<file path="src/rtl/sc_game_pkg.sv">
// -----------------------------------------------------------------------------
// sc_game_pkg
// Shared definitions for the frogger game-flow sequencer:
//   - state_e    : FSM state encodings (also the debug STATE_OUT code)
//   - DEF_*      : default widths, lives, top level and respawn tick wait
// -----------------------------------------------------------------------------
package sc_game_pkg;

    localparam int DEF_DATAWIDTH_LIVES = 2;
    localparam int DEF_DATAWIDTH_LEVEL = 3;
    localparam int DEF_LIVES_INIT      = 3;
    localparam int DEF_LEVEL_MAX       = 7;
    localparam int DEF_WAIT_TICKS      = 16;

    // ST_PAUSED is never held in the state register; it is only shown on the
    // debug output while the pause overlay is active.
    typedef enum logic [2:0] {
        ST_IDLE    = 3'b000,
        ST_INIT    = 3'b001,
        ST_SPAWN   = 3'b010,
        ST_PLAY    = 3'b011,
        ST_RESPAWN = 3'b100,
        ST_LEVELUP = 3'b101,
        ST_OVER    = 3'b110,
        ST_PAUSED  = 3'b111
    } state_e;

endpackage

</file>
<file path="src/rtl/sc_game_tickwait.sv">
// -----------------------------------------------------------------------------
// sc_game_tickwait
// Frame-tick counter used by the LEVELUP and RESPAWN waits.
//   clk_i    : clock
//   rst_n_i  : asynchronous reset, active-low
//   clear_i  : synchronous clear of the count (applied on wait-state entry)
//   en_i     : one-cycle tick qualified by the caller
//   done_o   : high on the tick that completes WAIT_TICKS ticks
// -----------------------------------------------------------------------------
module sc_game_tickwait
    import sc_game_pkg::*;
#(
    parameter int WAIT_TICKS = DEF_WAIT_TICKS
) (
    input  logic clk_i,
    input  logic rst_n_i,
    input  logic clear_i,
    input  logic en_i,
    output logic done_o
);

    localparam int CW = (WAIT_TICKS > 1) ? $clog2(WAIT_TICKS) : 1;
    localparam logic [CW-1:0] LAST = CW'(WAIT_TICKS - 1);

    logic [CW-1:0] cnt_q, cnt_d;

    assign done_o = en_i && (cnt_q == LAST);

    // Wrap to zero on the terminal tick so a stale count never leaks into
    // the next wait, even if the caller does not clear.
    always_comb begin
        cnt_d = cnt_q;
        if (clear_i) begin
            cnt_d = '0;
        end else if (en_i) begin
            cnt_d = done_o ? '0 : cnt_q + 1'b1;
        end
    end

    always_ff @(posedge clk_i or negedge rst_n_i) begin
        if (!rst_n_i) begin
            cnt_q <= '0;
        end else begin
            cnt_q <= cnt_d;
        end
    end

endmodule

</file>
<file path="src/rtl/sc_game_sequencer.sv">
// -----------------------------------------------------------------------------
// sc_game_sequencer
// Round/level sequencer for frogger: owns game flow from power-up to game over.
// Optional build macro: SC_GAMESEQ_PAUSE_EN (adds SC_GAMESEQ_PAUSE_IN).
// Ports:
//   SC_GAMESEQ_CLOCK_50     : 50 MHz clock
//   SC_GAMESEQ_RESET        : asynchronous reset, active-low
//   SC_GAMESEQ_START_IN     : debounced start button (level)
//   SC_GAMESEQ_TICK_IN      : one-cycle frame tick
//   SC_GAMESEQ_GANO_IN      : win flag (level)
//   SC_GAMESEQ_PERDIO_IN    : loss flag (level)
//   SC_GAMESEQ_PAUSE_IN     : pause (level, only with SC_GAMESEQ_PAUSE_EN)
//   SC_GAMESEQ_CLEAR_OUT    : one-cycle clear to win counter / frog registers
//   SC_GAMESEQ_RANAINI_OUT  : one-cycle frog spawn strobe
//   SC_GAMESEQ_PLAY_OUT     : lane movement enable
//   SC_GAMESEQ_LIVES_OUT    : remaining lives
//   SC_GAMESEQ_LEVEL_OUT    : current level, 0-based
//   SC_GAMESEQ_GAMEOVER_OUT : high in OVER
//   SC_GAMESEQ_VICTORY_OUT  : high in OVER after winning the top level
//   SC_GAMESEQ_STATE_OUT    : encoded state for debug/display
// -----------------------------------------------------------------------------
module sc_game_sequencer
    import sc_game_pkg::*;
#(
    parameter int DATAWIDTH_LIVES = DEF_DATAWIDTH_LIVES,
    parameter int DATAWIDTH_LEVEL = DEF_DATAWIDTH_LEVEL,
    parameter int LIVES_INIT      = DEF_LIVES_INIT,
    parameter int LEVEL_MAX       = DEF_LEVEL_MAX,
    parameter int WAIT_TICKS      = DEF_WAIT_TICKS
) (
    input  logic                       SC_GAMESEQ_CLOCK_50,
    input  logic                       SC_GAMESEQ_RESET,
    input  logic                       SC_GAMESEQ_START_IN,
    input  logic                       SC_GAMESEQ_TICK_IN,
    input  logic                       SC_GAMESEQ_GANO_IN,
    input  logic                       SC_GAMESEQ_PERDIO_IN,
`ifdef SC_GAMESEQ_PAUSE_EN
    input  logic                       SC_GAMESEQ_PAUSE_IN,
`endif
    output logic                       SC_GAMESEQ_CLEAR_OUT,
    output logic                       SC_GAMESEQ_RANAINI_OUT,
    output logic                       SC_GAMESEQ_PLAY_OUT,
    output logic [DATAWIDTH_LIVES-1:0] SC_GAMESEQ_LIVES_OUT,
    output logic [DATAWIDTH_LEVEL-1:0] SC_GAMESEQ_LEVEL_OUT,
    output logic                       SC_GAMESEQ_GAMEOVER_OUT,
    output logic                       SC_GAMESEQ_VICTORY_OUT,
    output logic [2:0]                 SC_GAMESEQ_STATE_OUT
);

    if (LEVEL_MAX < 0 || LEVEL_MAX >= (1 << DATAWIDTH_LEVEL)) begin : g_bad_level_max
        $error("LEVEL_MAX must fit in DATAWIDTH_LEVEL bits");
    end
    if (LIVES_INIT < 1 || LIVES_INIT > (1 << DATAWIDTH_LIVES) - 1) begin : g_bad_lives_init
        $error("LIVES_INIT must be between 1 and 2^DATAWIDTH_LIVES-1");
    end
    if (WAIT_TICKS < 1) begin : g_bad_wait_ticks
        $error("WAIT_TICKS must be at least 1");
    end

    localparam logic [DATAWIDTH_LIVES-1:0] LIVES_LOAD = DATAWIDTH_LIVES'(LIVES_INIT);
    localparam logic [DATAWIDTH_LIVES-1:0] LIVES_ONE  = DATAWIDTH_LIVES'(1);
    localparam logic [DATAWIDTH_LEVEL-1:0] LVL_TOP    = DATAWIDTH_LEVEL'(LEVEL_MAX);

    state_e                     state_q, state_d;
    logic [DATAWIDTH_LIVES-1:0] lives_q, lives_d;
    logic [DATAWIDTH_LEVEL-1:0] level_q, level_d;
    logic                       victory_q, victory_d;
    logic                       start_low_q, start_low_d;  // START seen low while in OVER
    logic                       lvl_entry_q, lvl_entry_d;  // first cycle of LEVELUP
    logic                       paused;
    logic                       wait_clear, wait_en, wait_done;

`ifdef SC_GAMESEQ_PAUSE_EN
    assign paused = SC_GAMESEQ_PAUSE_IN && (state_q != ST_IDLE) && (state_q != ST_OVER);
`else
    assign paused = 1'b0;
`endif

    assign wait_en    = SC_GAMESEQ_TICK_IN && !paused &&
                        ((state_q == ST_LEVELUP) || (state_q == ST_RESPAWN));
    assign wait_clear = (state_q == ST_PLAY) &&
                        ((state_d == ST_LEVELUP) || (state_d == ST_RESPAWN));

    sc_game_tickwait #(
        .WAIT_TICKS (WAIT_TICKS)
    ) u_tickwait (
        .clk_i   (SC_GAMESEQ_CLOCK_50),
        .rst_n_i (SC_GAMESEQ_RESET),
        .clear_i (wait_clear),
        .en_i    (wait_en),
        .done_o  (wait_done)
    );

    always_comb begin
        state_d     = state_q;
        lives_d     = lives_q;
        level_d     = level_q;
        victory_d   = victory_q;
        // Restart requires a fresh press inside OVER, so a button held through
        // the losing frame cannot immediately start a new game.
        start_low_d = (state_q == ST_OVER) && (start_low_q || !SC_GAMESEQ_START_IN);
        lvl_entry_d = lvl_entry_q;
        if (!paused) begin
            case (state_q)
                ST_IDLE: begin
                    if (SC_GAMESEQ_START_IN) state_d = ST_INIT;
                end
                ST_INIT: begin
                    lives_d   = LIVES_LOAD;
                    level_d   = '0;
                    victory_d = 1'b0;
                    state_d   = ST_SPAWN;
                end
                ST_SPAWN: state_d = ST_PLAY;
                ST_PLAY: begin
                    // A win outranks a simultaneous loss; lives are untouched.
                    if (SC_GAMESEQ_GANO_IN) begin
                        if (level_q == LVL_TOP) begin
                            victory_d = 1'b1;
                            state_d   = ST_OVER;
                        end else begin
                            level_d = level_q + 1'b1;
                            state_d = ST_LEVELUP;
                        end
                    end else if (SC_GAMESEQ_PERDIO_IN) begin
                        if (lives_q <= LIVES_ONE) begin
                            lives_d = '0;
                            state_d = ST_OVER;
                        end else begin
                            lives_d = lives_q - 1'b1;
                            state_d = ST_RESPAWN;
                        end
                    end
                end
                ST_LEVELUP, ST_RESPAWN: begin
                    if (wait_done) state_d = ST_SPAWN;
                end
                ST_OVER: begin
                    if (SC_GAMESEQ_START_IN && start_low_q) state_d = ST_INIT;
                end
                default: state_d = ST_IDLE;
            endcase
            lvl_entry_d = (state_q == ST_PLAY) && (state_d == ST_LEVELUP);
        end
    end

    always_ff @(posedge SC_GAMESEQ_CLOCK_50 or negedge SC_GAMESEQ_RESET) begin
        if (!SC_GAMESEQ_RESET) begin
            state_q     <= ST_IDLE;
            lives_q     <= '0;
            level_q     <= '0;
            victory_q   <= 1'b0;
            start_low_q <= 1'b0;
            lvl_entry_q <= 1'b0;
        end else begin
            state_q     <= state_d;
            lives_q     <= lives_d;
            level_q     <= level_d;
            victory_q   <= victory_d;
            start_low_q <= start_low_d;
            lvl_entry_q <= lvl_entry_d;
        end
    end

    // Strobes are masked while paused so a frozen INIT/SPAWN/LEVELUP still
    // yields exactly one strobe cycle, on the cycle the freeze is lifted.
    assign SC_GAMESEQ_CLEAR_OUT    = !paused && ((state_q == ST_INIT) ||
                                                 ((state_q == ST_LEVELUP) && lvl_entry_q));
    assign SC_GAMESEQ_RANAINI_OUT  = !paused && (state_q == ST_SPAWN);
    assign SC_GAMESEQ_PLAY_OUT     = !paused && (state_q == ST_PLAY);
    assign SC_GAMESEQ_LIVES_OUT    = lives_q;
    assign SC_GAMESEQ_LEVEL_OUT    = level_q;
    assign SC_GAMESEQ_GAMEOVER_OUT = (state_q == ST_OVER);
    assign SC_GAMESEQ_VICTORY_OUT  = (state_q == ST_OVER) && victory_q;
    assign SC_GAMESEQ_STATE_OUT    = paused ? ST_PAUSED : state_q;

endmodule

</file>
<file path="config.mk">
export PLATFORM = ihp-sg13g2
export DESIGN_NAME = sc_game_sequencer
export DESIGN_NICKNAME = d
export VERILOG_FILES = /design/src/rtl/sc_game_pkg.sv /design/src/rtl/sc_game_tickwait.sv /design/src/rtl/sc_game_sequencer.sv
export SDC_FILE = /design/constraint.sdc
export NUM_CORES = 1
export LEC_CHECK = 0
export ABC_AREA = 1
export BUFFER_PORTS_ARGS = -buffer_cell sg13g2_buf_2
export CAP_MARGIN = 40
export CORE_UTILIZATION = 30
export CTS_BUF_LIST = sg13g2_buf_2 sg13g2_buf_4 sg13g2_buf_8
export DETAILED_ROUTE_END_ITERATION = 10
export PLACE_DENSITY = 0.54
export SKIP_CTS_REPAIR_TIMING = 1
export SLEW_MARGIN = 20
export SYNTH_ARGS = -nofsm -noshare
export SYNTH_HDL_FRONTEND = slang
export SYNTH_SLANG_ARGS = --single-unit
export TNS_END_PERCENT = 100
</file>
<file path="constraint.sdc">
create_clock -name SC_GAMESEQ_CLOCK_50 -period 0.98 [get_ports SC_GAMESEQ_CLOCK_50]
set_clock_uncertainty 0.2 [all_clocks]
set_input_delay 0.196 -clock SC_GAMESEQ_CLOCK_50 [delete_from_list [all_inputs] [get_ports SC_GAMESEQ_CLOCK_50]]
set_output_delay 0.196 -clock SC_GAMESEQ_CLOCK_50 [all_outputs]
set_load 0.1 [all_outputs]
</file>
# Word-level counts from Yosys, hierarchy flattened
# Index checks and enable logic that the tools add are counted.
dict set report word_totals {
  rom_bits 0
  inputBits 6
  output_inout_bits 13
  memories 0
  ramBits 0
  ff_bits 15
  wordCells 67
  latch_bits 0
}
dict set report op_classes {
  shifts 0
  n_reduce_logical 20
  order_cmp 1
  bitwise 0
  n_eq_ne 15
  div 0
  mux 21
  addsub 3
  n_mul 0
}
# cell count
set op_table {}
lappend op_table {{two-way mux 3 bit} 7}
lappend op_table {{equality test 3 bit, second input constant} 6}
lappend op_table {{case mux 3 bit (6 select lines)} 1}
lappend op_table {{two-way mux 4 bit} 3}
lappend op_table {{two-way mux 2 bit} 5}
lappend op_table {{AND reduction 3 bit} 3}
lappend op_table {{logical AND 1 bit} 8}
lappend op_table {{!= test 2 bit, second input constant} 4}
lappend op_table {{equality test 3 x 2 -> 1 bit, second input constant} 2}
lappend op_table {{case mux 3 bit (2 select lines)} 1}
lappend op_table {{adder 4 x 1 -> 4 bit, second input constant} 1}
lappend op_table {{equality test 4 bit, second input constant} 1}
lappend op_table {{logical OR 1 bit} 4}
lappend op_table {{case mux 2 bit (2 select lines)} 1}
lappend op_table {{nonzero test 2 bit} 2}
lappend op_table {{adder 3 x 1 -> 3 bit, second input constant} 1}
lappend op_table {{equality test 3 x 1 -> 1 bit, second input constant} 1}
lappend op_table {{logical NOT 3 bit} 1}
lappend op_table {{less-or-equal comparator 2 x 1 -> 1 bit, second input constant} 1}
lappend op_table {{two-way mux 1 bit} 2}
lappend op_table {{!= test 2 x 1 -> 1 bit, second input constant} 1}
lappend op_table {{case mux 1 bit (2 select lines)} 1}
lappend op_table {{OR reduction 2 bit} 1}
lappend op_table {{subtractor 2 x 1 -> 2 bit, second input constant} 1}
lappend op_table {{logical NOT 1 bit} 1}

# Depth between registers and ports, before layout
# Gate-level depths: netlist of the first run.
dict set report depth {
  word_depth 10
  mapped_depth 7
  depth_no_buf 7
}

# Cells and area by module
# From an unflattened synthesis of the first run, not the netlist that was laid out.
dict set report unflattened {
  hier_cells 105
  area_unflattened_um2 1482.4
}
# mod n_inst seq_area_each_um2 cells_each area_each_um2
set by_module_without_submodules {}
lappend by_module_without_submodules {sc_game_sequencer 1 538.9 85 1141.3}
lappend by_module_without_submodules {sc_game_tickwait 1 196.0 20 341.1}

# Worst setup path after synthesis of the first run
# No wires, ideal clock.
dict set report synth_path {
  kind {register to output}
  start {reg state_q[0]}
  end {out SC_GAMESEQ_CLEAR_OUT}
  path_buffers 0
  stages_incl_launch_ff 3
  setup_slack_ps -1009
  required_ps 584
  arrival_time_ps 1593
  cell_sequence {dfrbpq_1 > inv_1 > nor3_1}
}
dict set report synth_via {
  elab_chain_cells 3
  word_cells_on_any_way 4
  classes_between {eq/ne: 2; reduce/logical: 2}
}
# item line_no
set synth_rtl {}
lappend synth_rtl {{from (decl)} sc_game_sequencer.sv:64} ;# state_e state_q, state_d;
lappend synth_rtl {{from (signal assigned)} sc_game_sequencer.sv:156} ;# state_q <= state_d;
lappend synth_rtl {{equality test 3 bit} sc_game_sequencer.sv:168} ;# ((state_q == ST_LEVELUP) && lvl_entry_q));
lappend synth_rtl {{logical AND 1 bit} sc_game_sequencer.sv:168}
lappend synth_rtl {{logical OR 1 bit *} sc_game_sequencer.sv:167} ;# assign SC_GAMESEQ_CLEAR_OUT = !paused && ((state_q == ST_INIT) ||
lappend synth_rtl {{to (decl)} sc_game_sequencer.sv:40} ;# output logic SC_GAMESEQ_CLEAR_OUT,
# Every way passes the cells marked *; elsewhere a longest branch is shown, timed or not.

# Worst setup path after layout of the first run
dict set report layout_path {
  start {reg state_q[2]}
  end {out SC_GAMESEQ_CLEAR_OUT}
}
# Same word-level chain as after synthesis.

==> flow_metrics.env, run 1 <==
export IMPL_status="finished with violations"
export IMPL_violations="setup timing"
export IMPL_drt_iter0_drc=29
export IMPL_ctsHtreeMaxLevel=2
export IMPL_yosysSeqAreaShare_pct=49.88
export IMPL_crit_path_end_kind="output pin"
export IMPL_maxSlewViolCount=0
export IMPL_fmax_mhz=814.8
export IMPL_grt_total_usage_pct=4.053
export IMPL_ff2ff_setup_slack_ns=-0.20
export IMPL_clockBufferDepth=2
export IMPL_min_path_type="in -> reg"
export IMPL_drc_errors=0
export IMPL_holdPathStages=3
export IMPL_worst_pin_slew_ns=0.1719
export IMPL_power_frac_seq_pct=31.1
export IMPL_die_area_mm2=0.01104
export IMPL_post_dp_hpwl_mm=2.421
export IMPL_yosysMostFrequentCell="dfrbpq_1"
export IMPL_worstSetupPathType="reg -> out"
export IMPL_start_util_pct=31.11
export IMPL_area_delta_synth_final_pct=81.40
export IMPL_antennaDiodeCount=0
export IMPL_peakVddDrop_mv=7.331
export IMPL_synth_cell_type_count=23
export IMPL_rsz0062_at_grt="true"
export IMPL_vias=855
export IMPL_regArea_um2=743.9
export IMPL_cts_made_buffers=5
export IMPL_syn_avg_cell_area_um2=15.03
export IMPL_fin_util_pct=56.44
export IMPL_worstPathMaxFanout=6
export IMPL_grt_pass1_wl_mm=4.636
export IMPL_fin_crit_sh_pct=125.2
export IMPL_ys_ff_latch=15
export IMPL_yosysTopAreaCell="dfrbpq_1"
export IMPL_grt_antenna_before_repair=0
export IMPL_cp_startpoint="state_q[2]"
export IMPL_finalWeightedCongestion=0.4707
export IMPL_required_ns=0.58
export IMPL_synthTopCellsByCount="dfrbpq_1, inv_1, nand2_1, nand3_1, nor2_1"
export IMPL_intPower_uw=2605
export IMPL_cts_root_buffer="buf_4"
export IMPL_vias_per_cell=5.182
export IMPL_drt_metal2_wl_mm=1.979
export IMPL_core_area_mm2=0.004736
export IMPL_setup_ws_ns=-0.2474
export IMPL_hold_viol=0
export IMPL_min_from="SC_GAMESEQ_START_IN"
export IMPL_power_density_mw_per_mm2=1559
export IMPL_synth_nets=104
export IMPL_critPathArrivalTime_ns=0.83
export IMPL_p_sw_uw=1560
export IMPL_first_pass_iters=4
export IMPL_cts_sinks=15
export IMPL_synth_area_leaders="dfrbpq_1, nand2_1, nand3_1, inv_1, nor2b_1"
export IMPL_synthCells=98
export IMPL_reg2reg_depth=8
export IMPL_cp_start_kind="flop"
export IMPL_path_clk_slew_ns=0.04
export IMPL_maxCapViolations=0
export IMPL_multiInputGateArea_um2=676.8
export IMPL_power_uw=4166
export IMPL_die_x_um=105.1
export IMPL_switching_share_pct=37.45
export IMPL_fanout_violations=0
export IMPL_fin_nets=170
export IMPL_p_clk_share_pct=9.1
export IMPL_metal3_wirelength_mm=1.288
export IMPL_io_buffers=18
export IMPL_grt_pass1_vias=814
export IMPL_grt_ovfl_total=0
export IMPL_comb_power_share_pct=59.7
export IMPL_detail_route_wl_per_cell_um=20.42
export IMPL_synth_area_mm2=0.001473
export IMPL_clk_latency_ns=0.18
export IMPL_finalInstanceArea_mm2=0.002673
export IMPL_postRouteAntennaNets=0
export IMPL_dr_wl_metal4_um=103
export IMPL_setup_viol=22
export IMPL_wl_mm=3.370
export IMPL_synthFlopType="dfrbpq_1"
export IMPL_die_y_um=105.1
export IMPL_yosysWarnings=1
export IMPL_dpl_cell_area_mm2=0.002137
export IMPL_power_leakage_uw=0.1606
export IMPL_synth_top_area_share_pct=49.88
export IMPL_tapCellCount=0
export IMPL_reg2reg_from="state_q[1]"
export IMPL_relSlewSlack_pct=93.14
export IMPL_io_pins=19
export IMPL_nFillCells=252
export IMPL_cts_tree="built"
export IMPL_drive_gt1_share_pct=44.24
export IMPL_rows=18
export IMPL_grt_max_degree=9
export IMPL_period_minus_slack_ns=1.227
-- state kept, by name (all words and copies together), names as in the netlist --
register              cells
start_low_q               1
SC_GAMESEQ_LIVES_OUT      2
SC_GAMESEQ_LEVEL_OUT      3
state_q                   3
lvl_entry_q               1
victory_q                 1
u_tickwait.cnt_q          4
-- placed cells by master (no fill, tap or decap), drive strengths merged --
cell,netlist,routed
nand3,9,9
xor2,2,2
nand2,15,15
buf,0,66
nand4,1,1
o21ai,4,4
a21oi,5,5
nand2b,3,3
a22oi,2,2
nor2,10,10
nand3b,1,1
dfrbpq,15,15
nor2b,7,7
xnor2,1,1
inv,16,17
a21o,1,1
nor3,6,6
-- critical path, stage by stage, from the launching register on --
cell and delay [ns]:
dfrbpq_2 0.22, inv_4 0.04, buf_8 0.07, nor2_2 0.03
nor3_2 0.15, buf_16 0.13
-- kinds of logic after synthesis --
family,Yosys count,synth area share [%]
AND/OR/NAND/NOR,52,31.41
buffers and inverters,16,7.143
flip-flops,15,49.88
AO/OA/AOI/OAI,12,8.616
XOR/XNOR,3,2.956
-- routing by layer --
layer   part of all wire, %  track usage, %  up-vias
Metal4                  3.1               0        0
Metal3                   38           6.045       18
Metal2                   59           10.77      375
Metal1                    -               -      462
Metal5                    0               0        -
-- power groups by stage --
stage	Combinational, µW	Clock, µW	Sequential [µW]
3_5_place_dp	1860	0	1290
3_3_place_gp	1850	0	1280
5_1_grt	2620	418	1310
4_1_cts	1870	391	1280
6_report	2490	380	1300
2_1_floorplan	690	0	1740
-- metrics by stage --
| step | setup TNS (ns) | hold slack (ns) | cells | worst slack, ns |
|---|---|---|---|---|
| 2_1_floorplan | -7.747 | 0.07091 | 98 | -0.6465 |
| 3_3_place_gp | -1.458 | 0.08349 | 147 | -0.1484 |
| 3_5_place_dp | -1.507 | 0.09092 | 147 | -0.1631 |
| 4_1_cts | -3.523 | 0.02004 | 155 | -0.3028 |
| 5_1_grt | -4.432 | 0.02083 | 165 | -0.2982 |
| 6_report | -3.083 | 0.02989 | 165 | -0.2474 |
-- cell type report --
| type | instances | share of cell area (%) |
|---|---|---|
| Clock buffer | 7 | 3.394 |
| Clock inverter | 1 | 0.2037 |
| Inverter | 16 | 4.684 |
| Multi-Input combinational cell | 67 | 25.32 |
| Sequential cell | 15 | 27.83 |
| Timing Repair Buffer | 59 | 38.56 |
-- path summary, 6_finish.rpt --
kind / end
hold / removal: start_low_q
setup / recovery: SC_GAMESEQ_CLEAR_OUT
hold reg to reg: start_low_q
setup reg to reg: u_tickwait.cnt_q[2]
max in group asynchronous: SC_GAMESEQ_LEVEL_OUT[2]
min in group asynchronous: state_q[2]
Note: power is estimated with default switching activity, not from simulation.
==> run 2, diff against run 1 <==
- ABC_AREA: 1 -> unset
- SLEW_MARGIN: 20 -> 5
==> flow_metrics.env, run 2 <==
export IMPL_maxCapViolations=0
export IMPL_post_dp_hpwl_mm=2.367
export IMPL_fanout_violations=0
export IMPL_grt_pass1_wl_mm=4.968
export IMPL_synthCells=94
export IMPL_cts_sinks=15
export IMPL_power_frac_seq_pct=29.2
export IMPL_largest_reg_flops=4
export IMPL_switching_share_pct=38.33
export IMPL_start_util_pct=32.66
export IMPL_min_path_type="in -> reg"
export IMPL_power_uw=4428
export IMPL_fin_nets=166
export IMPL_vias=840
export IMPL_rsz0062_at_grt="true"
export IMPL_die_x_um=104.3
export IMPL_layout_common_cells="buf_1, buf_2, buf_8"
export IMPL_dr_wl_metal4_um=29
export IMPL_rows=17
export IMPL_period_minus_slack_ns=1.248
export IMPL_detail_route_wl_per_cell_um=19.88
export IMPL_worstPathCellList="nor2b_1 -> nand2_1 -> inv_4 -> buf_16"
export IMPL_syn_avg_cell_area_um2=15.33
export IMPL_synth_area_mm2=0.001441
export IMPL_drive_gt1_share_pct=41.61
export IMPL_setup_ws_ns=-0.2680
export IMPL_worstPathMaxFanout=3
export IMPL_layout_commonest_cell="buf_1"
export IMPL_grt_total_usage_pct=4.190
export IMPL_drt_iter0_drc=51
export IMPL_core_area_mm2=0.004411
export IMPL_maxSlewViolCount=0
export IMPL_ys_ff_latch=15
export IMPL_fin_crit_sh_pct=127.4
export IMPL_power_leakage_uw=0.1397
export IMPL_path_clk_slew_ns=0.05
export IMPL_cts_root_buffer="buf_2"
export IMPL_cts_tree="built"
export IMPL_drc_errors=0
export IMPL_critPathArrivalTime_ns=0.85
export IMPL_antennaDiodeCount=0
export IMPL_cp_start_kind="flop"
export IMPL_hold_viol=0
export IMPL_die_y_um=104.3
export IMPL_grt_ovfl_total=0
export IMPL_yosysWarnings=1
export IMPL_yosysSeqAreaShare_pct=51.01
export IMPL_p_sw_uw=1697
export IMPL_cts_made_buffers=5
export IMPL_peakVddDrop_mv=8.803
export IMPL_clockBufferDepth=2
export IMPL_regMostFlops="u_tickwait.cnt_q"
export IMPL_yosysMostFrequentCell="dfrbpq_1"
export IMPL_metal3_wirelength_mm=1.406
export IMPL_vias_per_cell=5.217
export IMPL_synth_nets=100
export IMPL_slowest_delay_ns=0.21
export IMPL_intPower_uw=2731
export IMPL_status="finished with violations"
export IMPL_area_delta_synth_final_pct=84.01
export IMPL_worstSetupPathType="reg -> out"
export IMPL_yosysTopAreaCell="dfrbpq_1"
export IMPL_ctsHtreeMaxLevel=2
export IMPL_die_area_mm2=0.01088
export IMPL_synth_cell_type_count=19
export IMPL_synthFlopType="dfrbpq_1"
export IMPL_cp_slowest_cell="dfrbpq_2"
export IMPL_p_clk_share_pct=6.7
export IMPL_crit_path_end_kind="output pin"
export IMPL_postRouteAntennaNets=0
export IMPL_wl_mm=3.200
export IMPL_dpl_cell_area_mm2=0.002126
export IMPL_tns_ns=-2.652
export IMPL_comb_power_share_pct=64.2
export IMPL_final_cells=161
export IMPL_nFillCells=238
export IMPL_relSlewSlack_pct=93.95
export IMPL_io_buffers=18
export IMPL_synthTopCellsByCount="dfrbpq_1, nor2_1, nand2_1"
export IMPL_violations="setup timing"
export IMPL_power_density_mw_per_mm2=1671
export IMPL_fmax_mhz=801.3
export IMPL_finalInstanceArea_mm2=0.002651
export IMPL_io_pins=19
export IMPL_worst_pin_slew_ns=0.1517
export IMPL_clk_latency_ns=0.18
export IMPL_setup_viol=22
export IMPL_synth_top_area_share_pct=51.01
export IMPL_first_pass_iters=4
export IMPL_tapCellCount=0
export IMPL_grt_antenna_before_repair=0
export IMPL_grt_pass1_vias=866
export IMPL_grt_max_degree=9
export IMPL_required_ns=0.58
export IMPL_finalWeightedCongestion=0.5038
export IMPL_drt_metal2_wl_mm=1.764
export IMPL_dp_cells=143
export IMPL_synth_area_leaders="dfrbpq_1, nor2_1, nand2_1, nand3_1, o21ai_1"
[run 2: final cells by class]
class | instances | area, µm² | share of cell area (%)
repair buffers | 60 | 1063 | 40.11
flip-flops and latches | 15 | 749.3 | 28.27
multi-input cells | 71 | 707.6 | 26.69
clock buffers | 7 | 63.50 | 2.396
inverters | 7 | 61.69 | 2.327
clock inverters | 1 | 5.443 | 0.2053
[run 2: routing by layer]
metal / part of all wire (%) / global-route usage, % / up-vias
Metal1: - / - / 459
Metal2: 55 / 9.861 / 375
Metal3: 44 / 7.205 / 6
Metal4: 0.91 / 0 / 0
Metal5: 0 / 0 / -
[run 2: logic make-up after synthesis]
kind of cell	Yosys count	share of synthesized area (%)
AND/OR/NAND/NOR	52	30.61
XOR/XNOR	4	4.031
flip-flops	15	51.01
buffers and inverters	8	4.282
AO/OA/AOI/OAI	15	10.07
[run 2: stage by stage]
stage / worst slack (ns) / utilization [%] / hold WS, ns
floorplan: -0.8452 / - / 0.08074
global placement: -0.07282 / 48.21 / 0.09639
detailed placement: -0.06313 / 48.21 / 0.1008
CTS: -0.2731 / 49.77 / 0.03186
global route: -0.3475 / 60.10 / 0.03572
finish: -0.2680 / 60.10 / 0.03593
[run 2: final timing paths]
kind	start	endpoint	slack [ns]	depth (start not counted)
max in group asynchronous	SC_GAMESEQ_RESET	u_tickwait.cnt_q[0]	0.37	2
min in group asynchronous	SC_GAMESEQ_RESET	state_q[0]	0.09	1
hold / removal	SC_GAMESEQ_START_IN	start_low_q	0.04	3
setup reg to reg	state_q[2]	state_q[2]	-0.13	7
setup / recovery	state_q[1]	SC_GAMESEQ_PLAY_OUT	-0.27	4
hold reg to reg	victory_q	victory_q	0.11	2
[run 2: power by group through the flow]
stage | Clock [µW] | Sequential [µW] | Combinational, µW
3_3_place_gp | 0 | 1290 | 2070
3_5_place_dp | 0 | 1300 | 2080
4_1_cts | 298 | 1280 | 2090
6_report | 295 | 1290 | 2840
2_1_floorplan | 0 | 1780 | 765
5_1_grt | 333 | 1310 | 2990
[run 2: critical path, delay by kind of cell (launching register included)]
kind                   cells  cell delay, ns
DFF                        1            0.21
and+or+nand+nor            2            0.32
buffers and inverters      2            0.15
==> run 3, diff against run 2 <==
- PLACE_DENSITY: 0.54 -> unset
- TNS_END_PERCENT: 100 -> 50
==> flow_metrics.env, run 3 (synthesis results as in run 2) <==
export IMPL_grt_max_degree=9
export IMPL_setup_viol=24
export IMPL_antennaDiodeCount=0
export IMPL_ctsHtreeMaxLevel=2
export IMPL_cts_tree="built"
export IMPL_min_path_type="in -> reg"
export IMPL_area_delta_synth_final_pct=64.61
export IMPL_first_pass_iters=4
export IMPL_fanout_violations=0
export IMPL_required_ns=0.58
export IMPL_critPathArrivalTime_ns=0.87
export IMPL_maxSlewViolCount=0
export IMPL_path_clk_slew_ns=0.06
export IMPL_reg2reg_from="state_q[2]"
export IMPL_start_util_pct=32.66
export IMPL_worstPathMaxFanout=3
export IMPL_holdPathStages=3
export IMPL_drive_gt1_share_pct=33.76
export IMPL_final_cells=157
export IMPL_grt_ovfl_total=0
export IMPL_cts_sinks=15
export IMPL_endpoint="SC_GAMESEQ_VICTORY_OUT"
export IMPL_ff2ff_setup_slack_ns=-0.16
export IMPL_crit_buf_inv=3
export IMPL_cts_root_buffer="buf_2"
export IMPL_io_pins=19
export IMPL_layout_commonest_cell="buf_1"
export IMPL_period_minus_slack_ns=1.268
export IMPL_grt_pass1_vias=835
export IMPL_drt_iter0_drc=49
export IMPL_peakVddDrop_mv=13.55
export IMPL_setup_ws_ns=-0.2880
export IMPL_rows=17
export IMPL_fmax_mhz=788.7
export IMPL_slowest_delay_ns=0.22
export IMPL_die_y_um=104.3
export IMPL_power_leakage_uw=0.1493
export IMPL_detail_route_wl_per_cell_um=20.56
export IMPL_worst_pin_slew_ns=0.2149
export IMPL_largest_reg_flops=4
export IMPL_fin_crit_sh_pct=129.4
export IMPL_grt_antenna_before_repair=0
export IMPL_tapCellCount=0
export IMPL_drc_errors=0
export IMPL_vias_per_cell=5.439
export IMPL_reg2reg_depth=6
export IMPL_clk_latency_ns=0.19
export IMPL_rsz0062_at_grt="true"
export IMPL_worstSetupPathType="reg -> out"
export IMPL_grt_total_usage_pct=4.527
export IMPL_cp_depth=5
export IMPL_post_dp_hpwl_mm=2.489
export IMPL_status="finished with violations"
export IMPL_power_density_mw_per_mm2=1658
export IMPL_dp_cells=138
export IMPL_worstPathCellList="buf_8 -> inv_8 -> nor3_2 -> and2_2 -> buf_16"
export IMPL_core_area_mm2=0.004411
export IMPL_tns_ns=-3.047
export IMPL_violations="setup timing"
export IMPL_cpLargestDelayFamily="simple AND/OR/NAND/NOR gates"
export IMPL_hold_viol=0
export IMPL_finalWeightedCongestion=0.4508
export IMPL_die_area_mm2=0.01088
export IMPL_relSlewSlack_pct=91.43
export IMPL_cp_start_kind="flop"
export IMPL_maxCapViolations=0
export IMPL_layout_common_cells="buf_1, buf_2, nand2_1, nor2_1"
export IMPL_die_x_um=104.3
export IMPL_crit_path_end_kind="output pin"
export IMPL_vias=854
export IMPL_regMostFlops="u_tickwait.cnt_q"
export IMPL_grt_pass1_wl_mm=5.205
export IMPL_postRouteAntennaNets=0
export IMPL_io_buffers=18
export IMPL_cp_slowest_cell="dfrbpq_2"
export IMPL_fin_nets=162
export IMPL_cp_startpoint="state_q[1]"
export IMPL_hold_ws_ns=0.03846
export IMPL_clockBufferDepth=2
export IMPL_wl_mm=3.228
export IMPL_cts_made_buffers=5
export IMPL_r2r_end="SC_GAMESEQ_LEVEL_OUT[0]"
==> run 3: worst min path at each step <==
stage                                   start             endpoint  slack (ns)
after floorplan                     victory_q            victory_q        0.08
after global placement              victory_q            victory_q        0.10
after detailed placement            victory_q            victory_q        0.10
after CTS                 SC_GAMESEQ_START_IN          start_low_q        0.04
after global routing         SC_GAMESEQ_RESET  u_tickwait.cnt_q[2]        0.04
final                     SC_GAMESEQ_START_IN          start_low_q        0.04
==> run 3: cell type report <==
type                            count  area [µm²]
Clock buffer                        7       63.50
Clock inverter                      1       5.443
Fill cell                         255        2039
Inverter                            7       56.25
Multi-Input combinational cell     71       665.9
Sequential cell                    15       749.3
Timing Repair Buffer               56       831.0
==> run 3: metrics by stage <==
step	total power [µW]	util [%]	instance area, µm²	setup slack (ns)
after floorplan	2526	-	1488	-0.8452
after detailed placement	3299	46.73	2061	-0.09563
final	3933	53.76	2371	-0.2880
after CTS	3592	48.29	2130	-0.3206
after global routing	4126	53.76	2371	-0.3700
after global placement	3261	46.73	2061	-0.07250
==> run 3: layer usage <==
| metal | track usage [%] | routed length, µm | up-vias |
|---|---|---|---|
| Metal5 | 0 | 0 | - |
| Metal2 | 11.92 | 1753 | 379 |
| Metal1 | - | - | 450 |
| Metal4 | 0.3138 | 124 | 0 |
| Metal3 | 6.602 | 1350 | 25 |
==> run 3: report_power, final <==
part	total [µW]	internal (µW)	switching, µW
clock network	291	142	148
registers	1280	1160	125
logic	2360	1030	1330
total	3930	2330	1600
==> run 3: worst reg2reg max path, stage delays in order, from the launching register on <==
cell and delay [ns]:
dfrbpq_2 0.20, buf_1 0.08, buf_2 0.08, nand2b_1 0.19, nor3_1 0.15, a22oi_1 0.09
nand2_1 0.05
